--- src/rtl/run_ctrl_watchdog.sv ---
// rtl/run_ctrl_watchdog.sv - run controller and watchdog for the CPU test harness
// Sequences DUT reset, counts run cycles, detects halt/timeout/stall/errors, drains, then finishes.
module run_ctrl_watchdog #(
   parameter int CHANNELS    = 8,
   parameter int RST_CYCLES  = 2,
   parameter int TIMEOUT     = 10000000,
   parameter int STALL_LIMIT = 4096,
   parameter int HALT_ALL    = 0,
   parameter int MON_DRAIN   = 15,
   parameter int MEM_DRAIN   = 5,
   parameter int CW          = 32
) (
   input  logic                clk,
   input  logic                rst,
   input  logic [CHANNELS-1:0] halt,
   input  logic [CHANNELS-1:0] commit,
   input  logic                mon_error,
   input  logic                mem_error,
   output logic                dut_rst,
   output logic                running,
   output logic                finish,
   output logic                done,
   output logic [2:0]          status,
   output logic [CW-1:0]       cycles,
   output logic [CHANNELS-1:0] halted_mask
);

   localparam int RW   = (RST_CYCLES > 0) ? $clog2(RST_CYCLES + 1) : 1;
   localparam int SW   = (STALL_LIMIT > 0) ? $clog2(STALL_LIMIT + 1) : 1;
   localparam int DMAX = (MON_DRAIN > MEM_DRAIN) ? MON_DRAIN : MEM_DRAIN;
   localparam int DW   = (DMAX > 0) ? $clog2(DMAX + 1) : 1;

   localparam logic [2:0] ST_NONE    = 3'd0;
   localparam logic [2:0] ST_HALT    = 3'd1;
   localparam logic [2:0] ST_TIMEOUT = 3'd2;
   localparam logic [2:0] ST_STALL   = 3'd3;
   localparam logic [2:0] ST_MON     = 3'd4;
   localparam logic [2:0] ST_MEM     = 3'd5;

   typedef enum logic [1:0] {
      S_RST_SEQ,
      S_RUN,
      S_DRAIN,
      S_DONE
   } state_t;

   state_t                state_q, state_d;
   logic [RW-1:0]         rst_cnt_q, rst_cnt_d;
   logic [CW-1:0]         cycles_q, cycles_d;
   logic [CHANNELS-1:0]   mask_q, mask_d;
   logic [SW-1:0]         stall_q, stall_d;
   logic [DW-1:0]         drain_q, drain_d;
   logic [2:0]            status_q, status_d;
   logic                  finish_q, finish_d;
   logic                  dut_rst_q, dut_rst_d;

   logic                  halt_hit, timeout_hit, stall_hit, any_commit;
   logic [2:0]            cause;
   logic [DW-1:0]         drain_len;

   assign any_commit  = |commit;
   assign halt_hit    = (HALT_ALL != 0) ? (&(mask_q | halt)) : (|halt);
   assign timeout_hit = (TIMEOUT != 0) && (cycles_q == CW'(TIMEOUT - 1));
   assign stall_hit   = (STALL_LIMIT != 0) && !any_commit && (stall_q == SW'(STALL_LIMIT - 1));

   // Fixed priority: only the highest-ranked cause this cycle is latched.
   always_comb begin
      cause     = ST_NONE;
      drain_len = '0;
      if (mem_error) begin
         cause     = ST_MEM;
         drain_len = DW'(MEM_DRAIN);
      end else if (mon_error) begin
         cause     = ST_MON;
         drain_len = DW'(MON_DRAIN);
      end else if (halt_hit) begin
         cause = ST_HALT;
      end else if (timeout_hit) begin
         cause = ST_TIMEOUT;
      end else if (stall_hit) begin
         cause = ST_STALL;
      end
   end

   always_comb begin
      state_d   = state_q;
      rst_cnt_d = rst_cnt_q;
      cycles_d  = cycles_q;
      mask_d    = mask_q;
      stall_d   = stall_q;
      drain_d   = drain_q;
      status_d  = status_q;
      finish_d  = 1'b0;
      dut_rst_d = dut_rst_q;
      case (state_q)
         S_RST_SEQ: begin
            rst_cnt_d = rst_cnt_q + 1'b1;
            if (rst_cnt_q == RW'(RST_CYCLES - 1)) begin
               state_d   = S_RUN;
               dut_rst_d = 1'b0;
            end
         end
         S_RUN: begin
            cycles_d = (&cycles_q) ? cycles_q : cycles_q + 1'b1;
            mask_d   = mask_q | halt;
            stall_d  = any_commit ? '0 : stall_q + 1'b1;
            if (cause != ST_NONE) begin
               status_d = cause;
               if (drain_len == '0) begin
                  state_d  = S_DONE;
                  finish_d = 1'b1;
               end else begin
                  state_d = S_DRAIN;
                  drain_d = drain_len;
               end
            end
         end
         S_DRAIN: begin
            // Later events are ignored here; the first cause owns status and drain length.
            drain_d = drain_q - 1'b1;
            if (drain_q <= DW'(1)) begin
               state_d  = S_DONE;
               finish_d = 1'b1;
            end
         end
         S_DONE: begin
         end
         default: begin
            state_d = S_RST_SEQ;
         end
      endcase
   end

   always_ff @(posedge clk or posedge rst) begin
      if (rst) begin
         state_q   <= S_RST_SEQ;
         rst_cnt_q <= '0;
         cycles_q  <= '0;
         mask_q    <= '0;
         stall_q   <= '0;
         drain_q   <= '0;
         status_q  <= ST_NONE;
         finish_q  <= 1'b0;
         dut_rst_q <= 1'b1;
      end else begin
         state_q   <= state_d;
         rst_cnt_q <= rst_cnt_d;
         cycles_q  <= cycles_d;
         mask_q    <= mask_d;
         stall_q   <= stall_d;
         drain_q   <= drain_d;
         status_q  <= status_d;
         finish_q  <= finish_d;
         dut_rst_q <= dut_rst_d;
      end
   end

   assign dut_rst     = dut_rst_q;
   assign running     = (state_q == S_RUN);
   assign done        = (state_q == S_DONE);
   assign finish      = finish_q;
   assign status      = status_q;
   assign cycles      = cycles_q;
   assign halted_mask = mask_q;

endmodule

--- config.mk ---
export PLATFORM = ihp-sg13g2
export DESIGN_NAME = run_ctrl_watchdog
export DESIGN_NICKNAME = d
export VERILOG_FILES = /design/src/rtl/run_ctrl_watchdog.sv
export SDC_FILE = /design/constraint.sdc
export NUM_CORES = 1
export LEC_CHECK = 0
export BUFFER_PORTS_ARGS = -buffer_cell sg13g2_buf_2
export CAP_MARGIN = 40
export CORE_ASPECT_RATIO = 0.5
export CORE_MARGIN = 20
export CORE_UTILIZATION = 60
export DETAILED_ROUTE_END_ITERATION = 12
export GPL_TIMING_DRIVEN = 0
export PLACE_DENSITY_LB_ADDON = 0.05
export SLEW_MARGIN = 10
export SYNTH_ARGS = -nofsm -noshare
export SYNTH_HDL_FRONTEND = slang
export SYNTH_SLANG_ARGS = --single-unit
export TNS_END_PERCENT = 1
--- constraint.sdc ---
create_clock -name clk -period 5.15 [get_ports clk]
set_input_delay 1.03 -clock clk [delete_from_list [all_inputs] [get_ports clk]]
set_output_delay 1.03 -clock clk [all_outputs]
set_load 0.01 [all_outputs]
# Word-level counts from Yosys, hierarchy flattened
# Index checks and enable logic that the tools add are counted.
[word_totals] regBits=66 word_cells=61
[op_classes] n_addsub=4 n_lt_le_gt_ge=1 eq_ne=10 n_mux=20 bitwise_logic=2 reduce_logical=15
[ops] op="adder 32 x 1 -> 32 bit (second input constant)" count=1
[ops] op="equality test 32 x 24 -> 1 bit (second input constant)" count=1
[ops] op="AND reduction 32 bit" count=1
[ops] op="2-to-1 mux 4 bit" count=4
[ops] op="OR reduction 8 bit" count=2
[ops] op="adder 13 x 1 -> 13 bit (second input constant)" count=1
[ops] op="equality test 13 x 12 -> 1 bit (second input constant)" count=1
[ops] op="2-to-1 mux 13 bit" count=1
[ops] op="2-to-1 mux 2 bit" count=6
[ops] op="OR 8 bit" count=1
[ops] op="case mux 4 bit (2 select lines)" count=1
[ops] op="2-to-1 mux 3 bit" count=2
[ops] op="!= test 2 bit (second input constant)" count=3
[ops] op="case mux 2 bit (3 select lines)" count=1
[ops] op="AND reduction 2 bit" count=3
[ops] op="nonzero test 3 bit" count=2
[ops] op="equality test 2 x 1 -> 1 bit (second input constant)" count=2
[ops] op="equality test 2 bit (second input constant)" count=2
[ops] op="less-or-equal comparator 4 x 1 -> 1 bit (second input constant)" count=1
[ops] op="logical NOT 4 bit" count=1
[ops] op="2-to-1 mux 1 bit" count=4
[ops] op="AND reduction 4 bit" count=1
[ops] op="subtractor 4 x 1 -> 4 bit (second input constant)" count=1
[ops] op="AND reduction 3 bit" count=1
[ops] op="other kinds (8)" count=8

# Logic depth before layout (Yosys ltp)
# Gate-level depths: netlist of the first run.
[depth] ltp_word=11 depth_mapped=9 ltp_nobuf=6

# Worst setup path after synthesis of the first run
# OpenSTA, ideal clock, no wires.
[synth_timing] kind="input port to flip-flop" startpoint="input commit[2]" endpoint="register status_q[0] (netlist: status[0])" arrival_time_ns=1.872 setup_slack_ns=3.159 cell_stages=5 n_path_buf=0 path_cell_list="nor4_1 nand2_1 nor4_1 mux2_1 a21o_1"
[synth_via] elab_chain_cells=10
[synth_lines] item="from (decl)" line_no="16" text="input logic [CHANNELS-1:0] commit,"
[synth_lines] item="OR reduction 8 bit *" line_no="61" text="assign any_commit = |commit;"
[synth_lines] item="logical NOT 1 bit *" line_no="64" text="assign stall_hit = (STALL_LIMIT != 0) && !any_commit && (stall_q == SW'(STALL_LIMIT - 1));"
[synth_lines] item="logical AND 1 bit *" line_no="64"
[synth_lines] item="2-to-1 mux 2 bit *" line_no="80" text="end else if (stall_hit) begin"
[synth_lines] item="2-to-1 mux 2 bit *" line_no="78" text="end else if (timeout_hit) begin"
[synth_lines] item="2-to-1 mux 2 bit *" line_no="76" text="end else if (halt_hit) begin"
[synth_lines] item="2-to-1 mux 3 bit *" line_no="73" text="end else if (mon_error) begin"
[synth_lines] item="2-to-1 mux 3 bit *" line_no="70" text="if (mem_error) begin"
[synth_lines] item="nonzero test 3 bit" line_no="107" text="if (cause != ST_NONE) begin"
[synth_lines] item="AND reduction 2 bit (no source line)"
[synth_lines] item="to (signal assigned)" line_no="152" text="status_q <= status_d;"
[synth_lines] item="to (decl)" line_no="53" text="logic [2:0] status_q, status_d;"
# Mark *: on every way between the ends. The rest lies on a longest branch, timed or not.
# A chain may end at the register's enable or synchronous reset.

# Worst setup path after layout of the first run
[layout_timing] startpoint="register state_q[0]" endpoint="output running"
[layout_via] elab_chain_cells=1
[layout_lines] item="from (decl)" line_no="47" text="state_t state_q, state_d;"
[layout_lines] item="from (signal assigned)" line_no="146" text="state_q <= state_d;"
[layout_lines] item="equality test 2 x 1 -> 1 bit" line_no="159" text="assign running = (state_q == S_RUN);"
[layout_lines] item="to (decl)" line_no="20" text="output logic running,"
# No other way between the ends.

==> run_results.csv, run 1 <==
group,metric,value,unit
clock_tree,cts_made_buffers,17,
power,leakage,190,nW
global_routing,grt_use_total,0.0875,
route,wl_metal3,5180,um
yosys,synth_comb_area_leader,"simple AND/OR/NAND/NOR gates",
clock_tree,clock_path_buffers,2,
setup_path,rrSetupSlack,3.22,ns
floorplanning,tapCellCount,0,
setup_path,max_stage_delay,0.22,ns
yosys,yosysUniqueCellTypes,30,
route,wl_metal2,6980,um
power,switching_power,234,uW
clock_tree,cts_num_sinks,66,
timing,tightest_slew,0.375,ns
place,gp_congestion,0.521,
floorplanning,rows,18,
status,violations,"fanout limit",
setup_path,crit_buf_inv,9,
setup_path,cp-end-kind,"output port",
setup_path,timing.rr.start,"state_q[0]$_DFFE_PP0P_",
timing,min_period,2.75,ns
final_layout,nNetsFinal,471,
final_layout,syn_to_final_growth,26.0,%
timing,rsz0062_at_grt,"no",
yosys,synth-simple-area-share,0.252,
yosys,synth_compound_gate_area_share,0.113,
min_path,hold_end,"dut_rst$_DFFE_PP1P_",
route,drt_iter0_markers,257,
yosys,synthTopCellsByArea,"dfrbpq_1 54%, xnor2_1 4.1%, a21oi_1 3.9%, nand3_1 3.9%, nor2_1 3.4%",
yosys,synth_top_area_frac,0.538,
place,port_buffers,66,
route,vias,3006,
global_routing,grt_overflow,0,
place,hpwlAfterDp,9540,um
min_path,hp-class,"reg2reg",
timing,final.setup.tns,0,ns
min_path,hold_path_startpoint,"dut_rst$_DFFE_PP1P_",
yosys,netlist_instances,347,
floorplanning,die-area,20100,um2
yosys,ys.flop_type,"dfrbpq_1",
yosys,syn_area,6010,um2
clock_tree,clock_latency,0.29,ns
yosys,yosysWarnings,1,
power,pwr-share-seq,0.498,
clock_tree,cts_setup_buffers,0,
setup_path,arrival,1.72,ns
run,max_cap_violations,0,
power,power.density,190,nW/um2
power,combinationalPowerShare,0.040,
final_layout,drive_above_1_share,0.194,
clock_tree,cts.repair.resized,0,
setup_path,slowest_stage,"buf_1",
timing,clock.fmax,363,MHz
global_routing,first_global_vias,3022,
power,swShare,0.163,
yosys,ys_ff_latch,66,
setup_path,r2r-end,"cycles[8]$_DFFE_PP0P_",
setup_path,path_cells,"buf_4 > buf_1 > nand2b_1 > buf_4 > buf_1 > inv_1 > buf_1 > buf_1 > buf_1 > buf_2",
yosys,synth_top_area_cell,"dfrbpq_1",
clock_tree,root_buffer,"buf_8",
setup_path,worstSetupPathType,"reg2out",
timing,setup_viol_count_final,0,
min_path,hold-path-cell-count,2,
timing,drv_fanout,1,
setup_path,cp_max_fo,8,
floorplanning,die_h,111,um
route,drt-total-wl,12800,um
yosys,syn_nets,367,
setup_path,worst_setup_path_start_kind,"flip-flop",
status,status,"complete, but fails checks",
timing,slew_viol_final,0,
global_routing,grt_pass1_wl,20000,um
global_routing,grt_start_max_net_pins,17,
power,peakVddDrop,1.42,mV
clock_tree,clkSlewWorstSetupHoldPaths,0.03,ns
floorplanning,fp.dieW,182,um
yosys,ys_top_cells_by_count,"66 x dfrbpq_1, 28 x nor2_1, 26 x a21oi_1, 26 x nand3_1, 25 x nand2_1",
route,firstDrtPassIters,4,
yosys,yosysMostFrequentCell,"dfrbpq_1",
setup_path,crit_family,"buffers and inverters",
final_layout,final_cells,463,
power,p_int,1.20,mW
setup_path,crit_required,4.12,ns
final_layout,antenna_cells,0,
yosys,synth-xor-area-share,0.0555,
setup_path,rr_worst_depth,12,
floorplanning,start_util,0.626,
yosys,syn_area_per_cell,17.3,um2
timing,slew_headroom,0.850,
place,dp.cells,432,
timing,final.setup_skew,0.00769,ns
clock_tree,postCtsHoldBufs,0,
setup_path,cpMostUsedCell,"buf_1",
yosys,seq_area_frac_synth,0.538,
global_routing,antenna_found_initial,0,
timing,timing.hold.ws,0.283,ns
route,wl_per_cell,27.5,um
floorplanning,boundaryPins,67,
power,clkPwrFrac,0.463,
route,dr_wl_metal4,601,um
timing,period_share,0.535,
clock_tree,htreeDepth,4,
route,viasPerCell,6.49,
route,drtAntennaViolNets,0,
yosys,synth_mux_area_frac,0.0151,
floorplanning,core,9600,um2
timing,hold_viol_final,0,
clock_tree,cts_tree,"done",
route,drc_errors,0,
-- stage by stage --
stage / utilization / worst slack, ns / cell area (um2) / power, mW
after global routing: 0.789 / 2.27 / 7580 / 1.47
after global placement: 0.689 / 2.33 / 6610 / 0.771
after floorplan: - / 2.76 / 6010 / 0.755
after detailed placement: 0.703 / 2.74 / 6750 / 0.776
final: 0.789 / 2.40 / 7580 / 1.44
after CTS: 0.789 / 2.42 / 7580 / 1.44
-- worst reg2reg max path, stage delays in order, from the launching register on --
cell,delay (ns)
dfrbpq_1,0.17
buf_4,0.09
buf_1,0.15
nand2b_1,0.10
buf_4,0.09
buf_1,0.15
inv_1,0.08
buf_1,0.12
buf_1,0.22
buf_1,0.18
buf_1,0.22
nand3_1,0.14
a21oi_1,0.09
-- cell usage in the layout (no fill, tap or decap), drive strengths merged --
cell,count
buf,111
dfrbpq,66
inv,29
nor2,28
nand3,26
a21oi,26
nand2,25
o21ai,20
xnor2,17
nand4,16
a21o,16
nor4,16
nor3,15
nor2b,8
and2,7
xor2,6
nand2b,5
mux2,5
and3,4
and4,4
a22oi,3
or2,3
nand3b,2
or4,2
a221oi,2
or3,1
-- registers in the layout, summed over array words and instances, names as in the netlist --
signal,cells
stall_q,13
halted_mask,8
drain_q,4
status,3
finish,1
rst_cnt_q,2
dut_rst,1
state_q,2
cycles,32
-- metal layers --
metal | vias up | global-route usage | share of wire
Metal5 | - | 0 | 0
Metal4 | 0 | 0.00228 | 0.047
Metal1 | 1522 | - | -
Metal3 | 110 | 0.129 | 0.41
Metal2 | 1374 | 0.232 | 0.55
-- cell families (layout without fill, tap and decap cells) --
kind of cell | Yosys count | count (layout)
buffers and inverters | 24 | 140
muxes | 5 | 5
AOI/OAI and AO/OA | 67 | 67
and+or+nand+nor | 162 | 162
xor gates and xnor gates | 23 | 23
DFF | 66 | 66
-- cell type report --
type                    count  area (um2)
flip-flops and latches     66        3230
multi-input cells         257        2620
fillers                   362        2020
clock buffers              17         749
repair buffers             85         737
inverters                  15        81.6
plain buffers               9        79.8
clock inverters            14        76.2
-- worst max path at each step --
stage	start	end	slack (ns)	depth (start not counted)
2_1_floorplan	rst	cycles[0]$_DFFE_PP0P_	2.76	1
5_1_grt	state_q[0]$_DFFE_PP0P_	running	2.27	10
4_1_cts	state_q[0]$_DFFE_PP0P_	running	2.42	10
3_3_place_gp	rst	cycles[16]$_DFFE_PP0P_	2.33	2
6_report	state_q[0]$_DFFE_PP0P_	running	2.40	10
3_5_place_dp	state_q[0]$_DFFE_PP0P_	running	2.74	10
-- power groups by stage --
stage          Combinational, mW  Clock, mW  Sequential [mW]
6_report                  0.0573      0.665            0.715
2_1_floorplan             0.0343          0            0.721
5_1_grt                   0.0626      0.692            0.716
3_5_place_dp              0.0550          0            0.721
4_1_cts                   0.0567      0.670            0.715
3_3_place_gp              0.0489          0            0.722
(Power assumes the default switching activity.)
==> run 2: changes to the inputs <==
Settings changed: CORE_UTILIZATION 60 to 50.
Clock period 5.15 ns to 2.3 ns, I/O delays scaled along.
==> run 2 against run 1 <==
The flow still finishes with violations (fanout limit); cell count rose by 0.22%; sequential power rose by 120%; final area rose by 0.12%; die area rose by 14%.
==> run_results.csv, run 2 (synthesis results as in run 1) <==
group,metric,value,unit
place,pre_cts_slack,0.434,ns
route,wl_per_cell,26.8,um
floorplanning,core,11100,um2
setup_path,max_stage_delay,0.17,ns
timing,final.setup_skew,0.00322,ns
floorplanning,start_util,0.542,
clock_tree,clock_path_buffers,2,
global_routing,first_global_vias,3062,
setup_path,r2r-end,"status[1]$_DFFE_PP0P_",
clock_tree,cts_tree,"done",
final_layout,drive_above_1_share,0.196,
route,wl_metal2,6710,um
power,peakVddDrop,4.63,mV
setup_path,worstSetupPathType,"reg2out",
timing,period_share,0.913,
final_layout,nFillCells,505,
timing,hold_viol_final,0,
timing,tightest_slew,0.371,ns
clock_tree,htreeDepth,4,
timing,min_period,2.10,ns
setup_path,arrival,1.64,ns
timing,drv_fanout,1,
setup_path,path_cells,"buf_4 > buf_1 > nand2b_1 > buf_4 > buf_1 > inv_1 > buf_1 > buf_2 > buf_1 > buf_2",
final_layout,antenna_cells,0,
final_layout,syn_to_final_growth,26.1,%
final_layout,final_cell_area,7590,um2
setup_path,cp_max_fo,8,
route,vias,2969,
route,drt_iter0_markers,196,
route,drtAntennaViolNets,0,
floorplanning,die-area,22900,um2
timing,setup_ws,0.201,ns
route,viasPerCell,6.40,
setup_path,cp-end-kind,"output port",
setup_path,slowest_stage,"dfrbpq_1",
setup_path,worst_setup_path_start_kind,"flip-flop",
clock_tree,clkSlewWorstSetupHoldPaths,0.03,ns
setup_path,cpMostUsedCell,"buf_1",
global_routing,grt_start_max_net_pins,17,
setup_path,cp-endpoint,"running",
route,drc_errors,0,
route,dr_wl_metal4,354,um
final_layout,final_common_cell,"buf_2",
floorplanning,die_h,118,um
final_layout,layout_common_cells,"67 x buf_2, 66 x dfrbpq_1, 29 x inv_1, 28 x nor2_1",
timing,slew_viol_final,0,
power,power.density,424,nW/um2
setup_path,timing.rr.start,"state_q[0]$_DFFE_PP0P_",
clock_tree,postCtsHoldBufs,0,
clock_tree,cts_made_buffers,17,
clock_tree,root_buffer,"buf_8",
final_layout,largest_register_ffs,32,
clock_tree,clock_latency,0.29,ns
clock_tree,cts_num_sinks,66,
setup_path,rrSetupSlack,0.48,ns
floorplanning,boundaryPins,67,
setup_path,crit_required,1.84,ns
setup_path,startpoint,"state_q[0]$_DFFE_PP0P_",
global_routing,grt_overflow,0,
status,violations,"fanout limit",
status,status,"complete, but fails checks",
timing,clock.fmax,476,MHz
place,place_area,6760,um2
timing,rsz0062_at_grt,"no",
timing,slew_headroom,0.852,
floorplanning,rows,19,
timing,setup_viol_count_final,0,
place,gp_congestion,0.518,
place,port_buffers,66,
global_routing,grt_use_total,0.0752,
place,hpwlAfterDp,9610,um
floorplanning,tapCellCount,0,
min_path,hp-class,"reg2reg",
global_routing,grt_pass1_wl,19800,um
global_routing,antenna_found_initial,0,
setup_path,rr_worst_depth,12,
power,leakage,277,nW
route,drt-total-wl,12500,um
run,max_cap_violations,0,
floorplanning,fp.dieW,195,um
timing,final.setup.tns,0,ns
route,wl_metal3,5390,um
final_layout,nNetsFinal,472,
route,firstDrtPassIters,4,
run 2: area by class of cell:
type	count	area (um2)	area share
sequential	66	3230	0.426
multi-input combinational	257	2620	0.345
clock buffer	17	749	0.0988
timing repair buffer	86	746	0.0983
inverter	15	81.6	0.0108
buffer	9	79.8	0.0105
clock inverter	14	76.2	0.0100
run 2: critical path, delay by kind of cell, from the launching register on:
kind                   cells  cell delay, ns
buffers and inverters      9            1.10
flip-flops                 1            0.17
AND/OR/NAND/NOR            1            0.09
run 2: worst min path at each step:
stage	start	to	slack (ns)	cells after the start
CTS	halted_mask[0]$_DFFE_PP0P_	halted_mask[0]$_DFFE_PP0P_	0.28	1
global placement	halted_mask[1]$_DFFE_PP0P_	halted_mask[1]$_DFFE_PP0P_	0.27	1
finish	halted_mask[0]$_DFFE_PP0P_	halted_mask[0]$_DFFE_PP0P_	0.28	1
detailed placement	halted_mask[0]$_DFFE_PP0P_	halted_mask[0]$_DFFE_PP0P_	0.27	1
global route	halted_mask[5]$_DFFE_PP0P_	halted_mask[5]$_DFFE_PP0P_	0.29	1
floorplan	rst_cnt_q[0]$_DFFE_PP0P_	rst_cnt_q[0]$_DFFE_PP0P_	0.27	1
run 2: repair_timing:
action | CTS | global route
endpoints found under the hold margin | 0 | 0
setup buffers | 0 | 0
setup endpoints to repair | 0 | 1
gates resized for setup | 0 | 1
run 2: per-layer routing:
metal,GRT usage,vias to the layer above,share of wire
Metal5,0,-,0
Metal4,0.00177,0,0.028
Metal3,0.120,76,0.43
Metal2,0.188,1367,0.54
Metal1,-,1526,-
run 2: power breakdown:
part	internal (mW)	switching, mW
clock	1.06	0.432
combinational	0.0537	0.0706
sequential	1.58	0.0202
run 2: through the flow:
step / util / cells / total power [mW] / hold WS (ns)
3_3_place_gp: 0.596 / 413 / 1.73 / 0.272
3_5_place_dp: 0.609 / 433 / 1.74 / 0.275
5_1_grt: 0.683 / 464 / 3.30 / 0.287
2_1_floorplan: - / 347 / 1.69 / 0.267
6_report: 0.683 / 464 / 3.22 / 0.282
4_1_cts: 0.683 / 464 / 3.23 / 0.283
